[src/rtl/seg7_scan_decoder.sv]
// ---------------------------------------------------------------------------
// seg7_scan_decoder
//
// Receive side of a time-multiplexed seven-segment display. The shared segment
// bus and one-hot digit select are registered, debounced per digit, decoded
// back to hex nibbles and assembled into an NDIG-digit value.
//
// Ports
//   clk          system clock, rising edge
//   rst_n        synchronous reset, active-low
//   seg_in       segment bus gfedcba (bit 6 = g), 0 = lit, 1 = dark
//   dig_sel      digit enable, active-high, one-hot while a digit is driven
//   sample_en    sample tick; counting and commit only happen when high
//   err_clr      clears err
//   value        decoded nibbles, digit i in value[4i+3:4i]
//   digit_ok     1 = last commit of digit i was a legal hex pattern
//   frame_valid  one-cycle pulse once every digit has committed
//   err          sticky flag, an illegal pattern was committed
// ---------------------------------------------------------------------------
module seg7_scan_decoder #(
    parameter int NDIG   = 6,
    parameter int STABLE = 4,
    parameter int CNT_W  = 3
) (
    input  logic              clk,
    input  logic              rst_n,
    input  logic [6:0]        seg_in,
    input  logic [NDIG-1:0]   dig_sel,
    input  logic              sample_en,
    input  logic              err_clr,
    output logic [4*NDIG-1:0] value,
    output logic [NDIG-1:0]   digit_ok,
    output logic              frame_valid,
    output logic              err
);

    localparam logic [6:0]       SEG_BLANK  = 7'h7F;
    localparam logic [CNT_W-1:0] CNT_ONE    = CNT_W'(1);
    localparam logic [CNT_W-1:0] CNT_STABLE = CNT_W'(STABLE);
    localparam logic [CNT_W-1:0] CNT_LAST   = CNT_W'(STABLE - 1);

    logic [6:0]        seg_q;
    logic [NDIG-1:0]   sel_q;
    logic [NDIG+6:0]   prev;
    logic [CNT_W-1:0]  cnt;
    logic [NDIG-1:0]   mask;

    logic [NDIG+6:0]   sample;
    logic              sel_seen;
    logic              sel_multi;
    logic              onehot;
    logic [CNT_W-1:0]  cnt_nx;
    logic [NDIG+6:0]   prev_nx;
    logic              commit;
    logic [4:0]        dec;
    logic              blank;
    logic              illegal;
    logic [NDIG-1:0]   mask_nx;

    // Returns {legal, nibble}; legal = 0 for anything outside the hex table.
    function automatic logic [4:0] decode(input logic [6:0] s);
        case (s)
            7'h40:   decode = 5'h10;
            7'h79:   decode = 5'h11;
            7'h24:   decode = 5'h12;
            7'h30:   decode = 5'h13;
            7'h19:   decode = 5'h14;
            7'h12:   decode = 5'h15;
            7'h02:   decode = 5'h16;
            7'h78:   decode = 5'h17;
            7'h00:   decode = 5'h18;
            7'h10:   decode = 5'h19;
            7'h08:   decode = 5'h1A;
            7'h03:   decode = 5'h1B;
            7'h46:   decode = 5'h1C;
            7'h21:   decode = 5'h1D;
            7'h06:   decode = 5'h1E;
            7'h0E:   decode = 5'h1F;
            default: decode = 5'h00;
        endcase
    endfunction

    assign sample  = {sel_q, seg_q};
    assign dec     = decode(seg_q);
    assign blank   = (seg_q == SEG_BLANK);
    assign illegal = commit && !dec[4] && !blank;

    // One-hot check without arithmetic: remember whether a second bit shows up.
    always_comb begin
        // NOTE: every always_comb output gets a default first so no latch is inferred.
        sel_seen  = 1'b0;
        sel_multi = 1'b0;
        for (int i = 0; i < NDIG; i++) begin
            if (sel_q[i]) begin
                if (sel_seen) sel_multi = 1'b1;
                sel_seen = 1'b1;
            end
        end
        onehot = sel_seen && !sel_multi;
    end

    // Stability counter: cnt is the length of the current run of identical
    // one-hot samples, saturating at STABLE. The commit fires on the single
    // sample where the run length first reaches STABLE.
    always_comb begin
        cnt_nx  = cnt;
        prev_nx = prev;
        commit  = 1'b0;
        if (sample_en) begin
            prev_nx = sample;
            if (!onehot) begin
                cnt_nx = '0;
            end else if (sample == prev) begin
                if (cnt != CNT_STABLE) begin
                    cnt_nx = cnt + CNT_ONE;
                    commit = (cnt == CNT_LAST);
                end
            end else begin
                cnt_nx = CNT_ONE;
                commit = (STABLE == 1);
            end
        end
    end

    // A full mask is held for one cycle (frame_valid is raised from it), then
    // cleared; a commit landing on the clearing cycle starts the fresh mask.
    always_comb begin
        mask_nx = (&mask) ? '0 : mask;
        if (commit) mask_nx = mask_nx | sel_q;
    end

    always_ff @(posedge clk) begin
        if (!rst_n) begin
            // NOTE: sequential state uses non-blocking assignments only.
            seg_q       <= SEG_BLANK;
            sel_q       <= '0;
            prev        <= {{NDIG{1'b0}}, SEG_BLANK};
            cnt         <= '0;
            mask        <= '0;
            value       <= '0;
            digit_ok    <= '0;
            frame_valid <= 1'b0;
            err         <= 1'b0;
        end else begin
            seg_q       <= seg_in;
            sel_q       <= dig_sel;
            cnt         <= cnt_nx;
            prev        <= prev_nx;
            mask        <= mask_nx;
            frame_valid <= &mask;

            for (int i = 0; i < NDIG; i++) begin
                if (commit && sel_q[i]) begin
                    if (dec[4]) begin
                        value[4*i +: 4] <= dec[3:0];
                        digit_ok[i]     <= 1'b1;
                    end else begin
                        // Blank clears the field; an illegal pattern keeps it.
                        if (blank) value[4*i +: 4] <= 4'h0;
                        digit_ok[i] <= 1'b0;
                    end
                end
            end

            // A new illegal commit outranks a simultaneous clear.
            if (illegal)      err <= 1'b1;
            else if (err_clr) err <= 1'b0;
        end
    end

endmodule

[config.mk]
export PLATFORM = ihp-sg13g2
export DESIGN_NAME = seg7_scan_decoder
export DESIGN_NICKNAME = d
export VERILOG_FILES = /design/src/rtl/seg7_scan_decoder.sv
export SDC_FILE = /design/constraint.sdc
export NUM_CORES = 1
export LEC_CHECK = 0
export BUFFER_PORTS_ARGS = -buffer_cell sg13g2_buf_2
export CORE_UTILIZATION = 47
export DETAILED_ROUTE_END_ITERATION = 10
export PLACE_DENSITY = 0.73
export SLEW_MARGIN = 10
export SYNTH_ARGS = -nofsm -noshare
export SYNTH_HDL_FRONTEND = slang
export SYNTH_SLANG_ARGS = --single-unit
[constraint.sdc]
create_clock -name clk -period 2.3 [get_ports clk]
set_clock_uncertainty 0.2 [all_clocks]
set_input_delay 0.345 -clock clk [delete_from_list [all_inputs] [get_ports clk]]
set_output_delay 0.345 -clock clk [all_outputs]
set_load 0.1 [all_outputs]
# After elaboration in Yosys (flattened, before gate mapping)
# Cells that the tools add are included.
[word_totals]
ff_bits = 67
latch_bits = 0
mem_bits_rw = 0
rom_bits = 0
in_bits = 17
output_inout_bits = 32
word_cells = 95
memories = 0
[op_classes]
addsub = 1
mul = 0
div = 0
magnitude_cmp = 0
eq_ne = 20
shifts = 0
muxes = 31
bitwise = 1
reduce_logical = 23
[op_table]
columns = ["cell", "n"]
rows = [
  ["$pmux 5 s16", 1],
  ["$eq 7x7->1 const B", 5],
  ["$mux 1", 23],
  ["$eq 7x5->1 const B", 3],
  ["$eq 7x6->1 const B", 3],
  ["$eq 7x2->1 const B", 2],
  ["$eq 7x4->1 const B", 2],
  ["$reduce_and 2->1", 7],
  ["$eq 13x13->1", 1],
  ["$mux 6", 2],
  ["$logic_and 1x1->1", 9],
  ["$mux 3", 3],
  ["$mux 4", 2],
  ["$eq 7x3->1 const B", 1],
  ["$logic_not 7->1", 1],
  ["$or 6x6->6", 1],
  ["$reduce_and 6->1", 1],
  ["$reduce_bool 2->1", 2],
  ["$add 3x1->3 const B", 1],
  ["$eq 3x2->1 const B", 1],
  ["$logic_not 1->1", 3],
  ["$ne 3x2->1 const B", 1],
  ["$ne 3x3->1 const B", 1],
]

# Logic depth before layout (Yosys ltp)
# Gate-level depths: netlist of the first run.
[depth]
depth_word = 18
ltp_mapped = 9
mapped_depth_nobuf = 7

# Least setup slack after synthesis of the first run
# OpenSTA, ideal clock, no wires.
[synth_timing]
path_type = "reg2reg"
start = "reg seg_q[2]"
end = "reg value[21]"
setup_time_ns = 0.123
arrival_time_ns = 1.321
required_time_ns = 1.977
setup_slack_ns = 0.656
stages_incl_launch_ff = 9
path_buffers = 1
cell_sequence = "dfrbpq_1 > buf_16 > xor2_1 > nor4_2 > nand4_1 > a21oi_2 > nand3_1 > nor2_2 > mux2_1"
[synth_via]
elab_chain_cells = 6
word_cells_on_any_way = 26
classes_between = "eq/ne: 17; mux: 5; reduce/logical: 4"
[synth_lines]
columns = ["item", "line_no", "source"]
rows = [
  ["start, declared", "42", "logic [6:0] seg_q;"],
  ["start signal, assigned", "145", "seg_q <= seg_in;"],
  ["$eq 13x13->1", "113", "end else if (sample == prev) begin"],
  ["$mux 1", "113", ""],
  ["$mux 1", "111", "if (!onehot) begin"],
  ["$mux 1", "109", "if (sample_en) begin"],
  ["$logic_and 1x1->1", "153", "if (commit && sel_q[i]) begin"],
  ["$reduce_and 2->1 (no source line)", "n/a", ""],
  ["end signal, assigned by index", "155", "value[4*i +: 4] <= dec[3:0];"],
  ["end, declared", "31", "output logic [4*NDIG-1:0] value,"],
]
# Several ways; a longest one is shown, not always the timed one.
# A chain may end at the register's enable or synchronous reset.

# Final worst setup path of the first run
[layout_timing]
start = "reg sel_q[2]"
end = "reg value[22]"
[layout_via]
elab_chain_cells = 13
word_cells_on_any_way = 19
classes_between = "eq/ne: 1; mux: 14; reduce/logical: 4"
[layout_lines]
columns = ["item", "line_no", "source"]
rows = [
  ["start, declared", "43", "logic [NDIG-1:0] sel_q;"],
  ["start signal, assigned", "146", "sel_q <= dig_sel;"],
  ["$mux 1", "94", "if (sel_q[i]) begin"],
  ["$mux 1", "95", "if (sel_seen) sel_multi = 1'b1;"],
  ["$mux 1", "94", ""],
  ["$mux 1", "95", ""],
  ["$mux 1", "94", ""],
  ["$mux 1", "95", ""],
  ["$mux 1", "94", ""],
  ["$logic_not 1->1", "99", "onehot = sel_seen && !sel_multi;"],
  ["$logic_and 1x1->1", "99", ""],
  ["$mux 1 *", "111", ""],
  ["$mux 1 *", "109", ""],
  ["$logic_and 1x1->1 *", "153", ""],
  ["$reduce_and 2->1 (no source line) *", "n/a", ""],
]
# Every way passes the cells marked *; elsewhere a longest branch is shown, timed or not.

==> flow_summary.toml, run 1 <==
[yosys]
ys_types = 35
ys_ff_latch = 67
yosys_warnings = 1
yosysSeqAreaShare_pct = 53.1
ys.flop_type = "dfrbpq_1"
mappedNetlistArea_sq_mm = 0.00618
synthCells = 353
synth.avg_cell_area_sq_um = 17.5

[detailed_routing]
drtIter0Drc = 269
drc = 0
dr.pass1.iters = 4
ant_nets = 0
wirelength_microns = 11300
wl_per_cell_microns = 22.2
routed_via_density = 5.51
vias = 2818

[sta]
period_share_pct = 84.0
worst_pin_slew_ns = 0.339
rsz0062_at_grt = "false"
drv_fanout = 1
setup_tns_ns = 0
max_freq_ghz = 0.518
finalHoldViolations = 0
slew_headroom_pct = 86.5
finalSetupViolCount = 0
layout_min_cycle_time_ns = 1.93
hold_slack_ns = 0.0459
slew_violations = 0

[floorplanning]
core_sq_mm = 0.0125
tap_cells = 0
die_y_microns = 150
dieArea_sq_mm = 0.0224
start_util_pct = 49.3
rows = 29
die_w_microns = 150
ioPinCount = 49

[critical_path]
worst-path-max-fanout = 8
start_kind = "flip-flop"
critPathBufInv = 0
cpMaxStageDelayCell = "nand3_1"
critPathArrivalTime_ns = 1.95
path_class = "flip-flop to flip-flop"
cp_top_family = "simple AND/OR/NAND/NOR gates"
max_stage_delay_ns = 0.28
crit_path_end_kind = "flip-flop"
critPathRequiredTime_ns = 2.32
crit_chain = "xor2_1, nor4_2, nand4_1, a21oi_2, nand3_1, nor2_2, mux2_1"

[layout]
finalNonFillerCells = 511
syn_to_final_growth_pct = 24.5
fin_util_pct = 61.4
layout_common_cells = "dfrbpq_1 (67), tiehi (67), buf_2 (48)"
final_nets = 517
drive_above_1_share_pct = 14.3
diodes = 0

[global_routing]
grt_pass1_vias = 2946
grtUsagemetal2_pct = 18.9
use_metal4_pct = 0
overflow = 0
grt_busiest_layer = "Metal2"
grt_use_metal3_pct = 11.2
grt_usage_pct = 7.32
grt_pass1_wl_microns = 18300
grt_max_degree = 17
antenna_found_initial = 0

[status]
violations = "max-fanout violations"
status = "finished, violations left"

[clock_tree]
cts.clk_slew.worst_paths_ns = 0.03
ctsResizeCount = 0
htree_levels = 4
clk_latency_ns = 0.34
cts_inserted_buffers = 17
cts_num_sinks = 67
ctsLongestPathBuffers = 2
cts_tree = "done"
cts_root_buf = "buf_4"

[placed_design]
gp_congestion = 0.501
place_inst = 468
io_buffers = 48
dp_hpwl_microns = 8610

[power_and_ir_drop]
power.leakage_nw = 339
vdd_drop_max_mv = 4.75
pwr_density_cell_mw_per_mm2 = 340

[hold_path]
hp-class = "input pin to flip-flop"

[run]
drv_cap = 0
synth_stat cells (7+ instances only):
| library cell | n | share of area [%] |
|---|---|---|
| xor2_1 | 14 | 3.3 |
| nor3_1 | 7 | 1.0 |
| buf_1 | 16 | 1.9 |
| o21ai_1 | 24 | 3.5 |
| and2_1 | 28 | 4.1 |
| dfrbpq_1 | 67 | 53 |
| mux2_1 | 18 | 5.3 |
| inv_1 | 7 | 0.62 |
| a21oi_1 | 25 | 3.7 |
| nor2b_1 | 8 | 1.2 |
| nand2b_1 | 20 | 2.9 |
| nand2_1 | 38 | 4.5 |
| nor2_1 | 10 | 1.2 |
| nand3_1 | 32 | 4.7 |
tightest hold or removal path, cell delays in order:
cell and delay, ns:
buf_2 0.05, inv_1 0.03, a22oi_1 0.08, nor2_1 0.04
power breakdown:
group          total [mW]  switching, mW  internal (mW)
registers            1.60         0.0192           1.58
clock network       0.881          0.340          0.541
logic               0.134         0.0762         0.0582
flip-flops by register name (all words and copies together), names as in the netlist:
signal and flops:
sel_q 6, mask 6, value 24, cnt 3, frame_valid 1, seg_q 7
err 1, digit_ok 6, prev 13
per-stage QoR:
step	worst slack, ns	power, mW	cell area (sq um)
6_report	0.368	2.62	7690
4_1_cts	0.402	2.63	7690
3_5_place_dp	0.414	1.73	7020
5_1_grt	0.219	2.71	7690
3_3_place_gp	0.450	1.73	7020
2_1_floorplan	0.656	1.70	6660
cell type report:
class                      count  area [sq um]
clock buffer                  17           392
clock inverter                13          70.8
fill                         672          4830
inverter                       7          38.1
multi-input combinational    257          2610
sequential                    67          3280
tie                           67           486
timing repair buffer          83           807
final timing paths:
path / startpoint / endpoint / slack [ns] / cells past startpoint
setup reg to reg: sel_q[2] / value[22] / 0.37 / 7
setup / recovery: sel_q[2] / value[22] / 0.37 / 7
hold reg to reg: digit_ok[1] / digit_ok[1] / 0.09 / 2
hold / removal: err_clr / err / 0.05 / 4
cell families after synthesis:
| logic type | count (synthesis) | share of synthesized area, % |
|---|---|---|
| xor gates and xnor gates | 15 | 3.52 |
| AOI/OAI and AO/OA | 58 | 8.92 |
| other | 1 | 0.117 |
| DFF | 67 | 53.1 |
| muxes | 18 | 5.28 |
| buffers and inverters | 28 | 4.46 |
| and+or+nand+nor | 166 | 24.6 |
metal layers:
layer / vias to the layer above / routed length [microns]
Metal1: 1501 / -
Metal3: 72 / 4990
Metal4: 2 / 372
Metal5: - / 4
Metal2: 1243 / 5960
repair_timing:
action	in CTS	in global routing
endpoints found under the hold margin	13	0
hold buffers	13	0
setup endpoints to repair	0	0
setup buffers	0	0
Power figures use the tool's default switching activity.
==> run 2, diff against run 1 <==
--- a/config.mk
+++ b/config.mk
@@ -8,7 +8,7 @@
 export BUFFER_PORTS_ARGS = -buffer_cell sg13g2_buf_2
 export CORE_UTILIZATION = 47
 export DETAILED_ROUTE_END_ITERATION = 10
-export PLACE_DENSITY = 0.73
+export PLACE_DENSITY = 0.75
 export SLEW_MARGIN = 10
 export SYNTH_ARGS = -nofsm -noshare
 export SYNTH_HDL_FRONTEND = slang
==> constraint.sdc (replaced) <==
create_clock -name clk -period 1.6 [get_ports clk]
set_clock_uncertainty 0.2 [all_clocks]
set_input_delay 0.24 -clock clk [delete_from_list [all_inputs] [get_ports clk]]
set_output_delay 0.24 -clock clk [all_outputs]
set_load 0.1 [all_outputs]
==> run 2 against run 1 <==
  * The run ends with max-fanout violations, negative setup slack unresolved
  * Die area unchanged
  * Fmax up 19%
  * Sequential power up 43%
  * Via count up 7.9%
  * Power up 46%
  * Combinational power up 82%
  * Critical path depth up 3
  * Register-to-register slack worse by 0.39 ns
  * Cell count up 12%
  * Core utilization up 5.5 points
==> flow_summary.toml, run 2 (synthesis gave the netlist of run 1 again) <==
[layout]
layout_common_cells = "tiehi (67), dfrbpq_1 (62), buf_2 (61)"
largest_reg_flops = 24
top_register = "value"
diodes = 0
fin_util_pct = 67.0
final_nets = 578
top_regs = "value: 24 flops, prev: 13 flops, seg_q: 7 flops"
syn_to_final_growth_pct = 35.7
finalNonFillerCells = 574
drive_above_1_share_pct = 20.6
final_common_cell = "tiehi"

[sta]
slew_headroom_pct = 89.9
worst_pin_slew_ns = 0.254
rsz0062_at_grt = "true"
setup_ws_ns = -0.0200
finalSetupViolCount = 6
slew_violations = 0
period_share_pct = 101
finalHoldViolations = 0
layout_min_cycle_time_ns = 1.62
drv_fanout = 1
max_freq_ghz = 0.617

[clock_tree]
htree_levels = 4
cts_root_buf = "buf_4"
cts_inserted_buffers = 17
clk_latency_ns = 0.33
cts.clk_slew.worst_paths_ns = 0.03
cts_tree = "done"
cts_num_sinks = 67
ctsLongestPathBuffers = 2

[critical_path]
critPathArrivalTime_ns = 1.64
worst-path-max-fanout = 8
critPathRequiredTime_ns = 1.62
crit_path_end_kind = "flip-flop"
r2r.worst_path.cells = 10
regToRegStartpoint = "seg_q[0]"
path_class = "flip-flop to flip-flop"
start_kind = "flip-flop"
r2r_slack_ns = -0.02
cp-startpoint = "seg_q[0]"
crit_path_end = "value[9]"
r2r_end = "value[9]"

[detailed_routing]
drtIter0Drc = 273
wirelength_microns = 12100
routed_via_density = 5.30
vias = 3040
drc = 0
wirelength_metal2_microns = 6690
wl_per_cell_microns = 21.0
metal3_length_microns = 5000
routed-wl-metal4_microns = 364
ant_nets = 0
dr.pass1.iters = 4

[global_routing]
grt_busiest_layer = "Metal2"
grtUsagemetal2_pct = 20.3
grt_max_degree = 17
overflow = 0
antenna_found_initial = 0
grt_use_metal3_pct = 11.1
grt_pass1_vias = 3043
grt_pass1_wl_microns = 19000
use_metal4_pct = 0
grt_usage_pct = 7.59

[floorplanning]
start_util_pct = 49.3
tap_cells = 0
rows = 29
core_sq_mm = 0.0125
die_w_microns = 150
die_y_microns = 150
dieArea_sq_mm = 0.0224
ioPinCount = 49

[power_and_ir_drop]
power.leakage_nw = 314
vdd_drop_max_mv = 5.68
pwr_density_cell_mw_per_mm2 = 456

[placed_design]
place_inst = 517
io_buffers = 48
dp_hpwl_microns = 9020
gp_congestion = 0.474

[run]
drv_cap = 0

[hold_path]
whs_path_depth = 3
hp-class = "input pin to flip-flop"

[status]
status = "finished, violations left"
violations = "max-fanout violations, negative setup slack"
==> run 2: final cells by class <==
cell class / instances / area (sq um)
Fill cell: 611 / 4140
Clock inverter: 13 / 70.8
Multi-Input combinational cell: 257 / 2670
Clock buffer: 19 / 406
Tie cell: 67 / 486
Inverter: 7 / 38.1
Sequential cell: 67 / 3290
Timing Repair Buffer: 144 / 1420
==> run 2: how the worst min path moves through the flow <==
stage	from	end	slack, ns
after floorplan	mask[5]	mask[5]	0.07
after global placement	digit_ok[4]	digit_ok[4]	0.08
after detailed placement	digit_ok[2]	digit_ok[2]	0.08
after CTS	rst_n	seg_q[4]	0.02
after global routing	rst_n	prev[4]	0.03
final	rst_n	seg_q[4]	0.02
==> run 2: critical path, cell delays in order, from the launching register on <==
cell and delay, ns:
dfrbpq_2 0.19, buf_2 0.12, nor2b_1 0.17, a22oi_1 0.11
nor3_2 0.14, nor2b_2 0.06, nand3_1 0.04, buf_4 0.10
nand3_1 0.12, buf_4 0.12, mux2_1 0.13
==> run 2: per-stage QoR <==
| step | setup slack [ns] | instance area, sq um | hold slack, ns | setup TNS, ns | total power [mW] |
|---|---|---|---|---|---|
| after CTS | -0.0220 | 8260 | 0.0198 | -0.0893 | 3.83 |
| after floorplan | -0.00377 | 6670 | 0.0735 | -0.0385 | 2.45 |
| after global placement | -0.0206 | 7440 | 0.0757 | -0.162 | 2.51 |
| final | -0.0200 | 8380 | 0.0184 | -0.0671 | 3.82 |
| after global routing | -0.115 | 8380 | 0.0256 | -2.23 | 3.95 |
| after detailed placement | -0.0492 | 7440 | 0.0808 | -0.523 | 2.52 |
==> run 2: layer usage <==
| layer | vias up | share of wire (%) |
|---|---|---|
| Metal5 | - | 0 |
| Metal4 | 0 | 3.0 |
| Metal3 | 68 | 42 |
| Metal2 | 1351 | 55 |
| Metal1 | 1621 | - |
==> run 2: where the power goes <==
group / internal (mW) / switching [mW] / total [mW]
logic: 0.112 / 0.132 / 0.244
registers: 2.27 / 0.0162 / 2.29
clock network: 0.792 / 0.498 / 1.29
total: 3.18 / 0.646 / 3.82
==> run 2: repair_timing <==
item                       in CTS  in global routing
setup buffers                   5                  6
resized for setup               9                 17
setup endpoints to repair      24                 37
pin swaps                       9                 10
hold buffers                   15                  0
hold endpoints to repair       16                  0
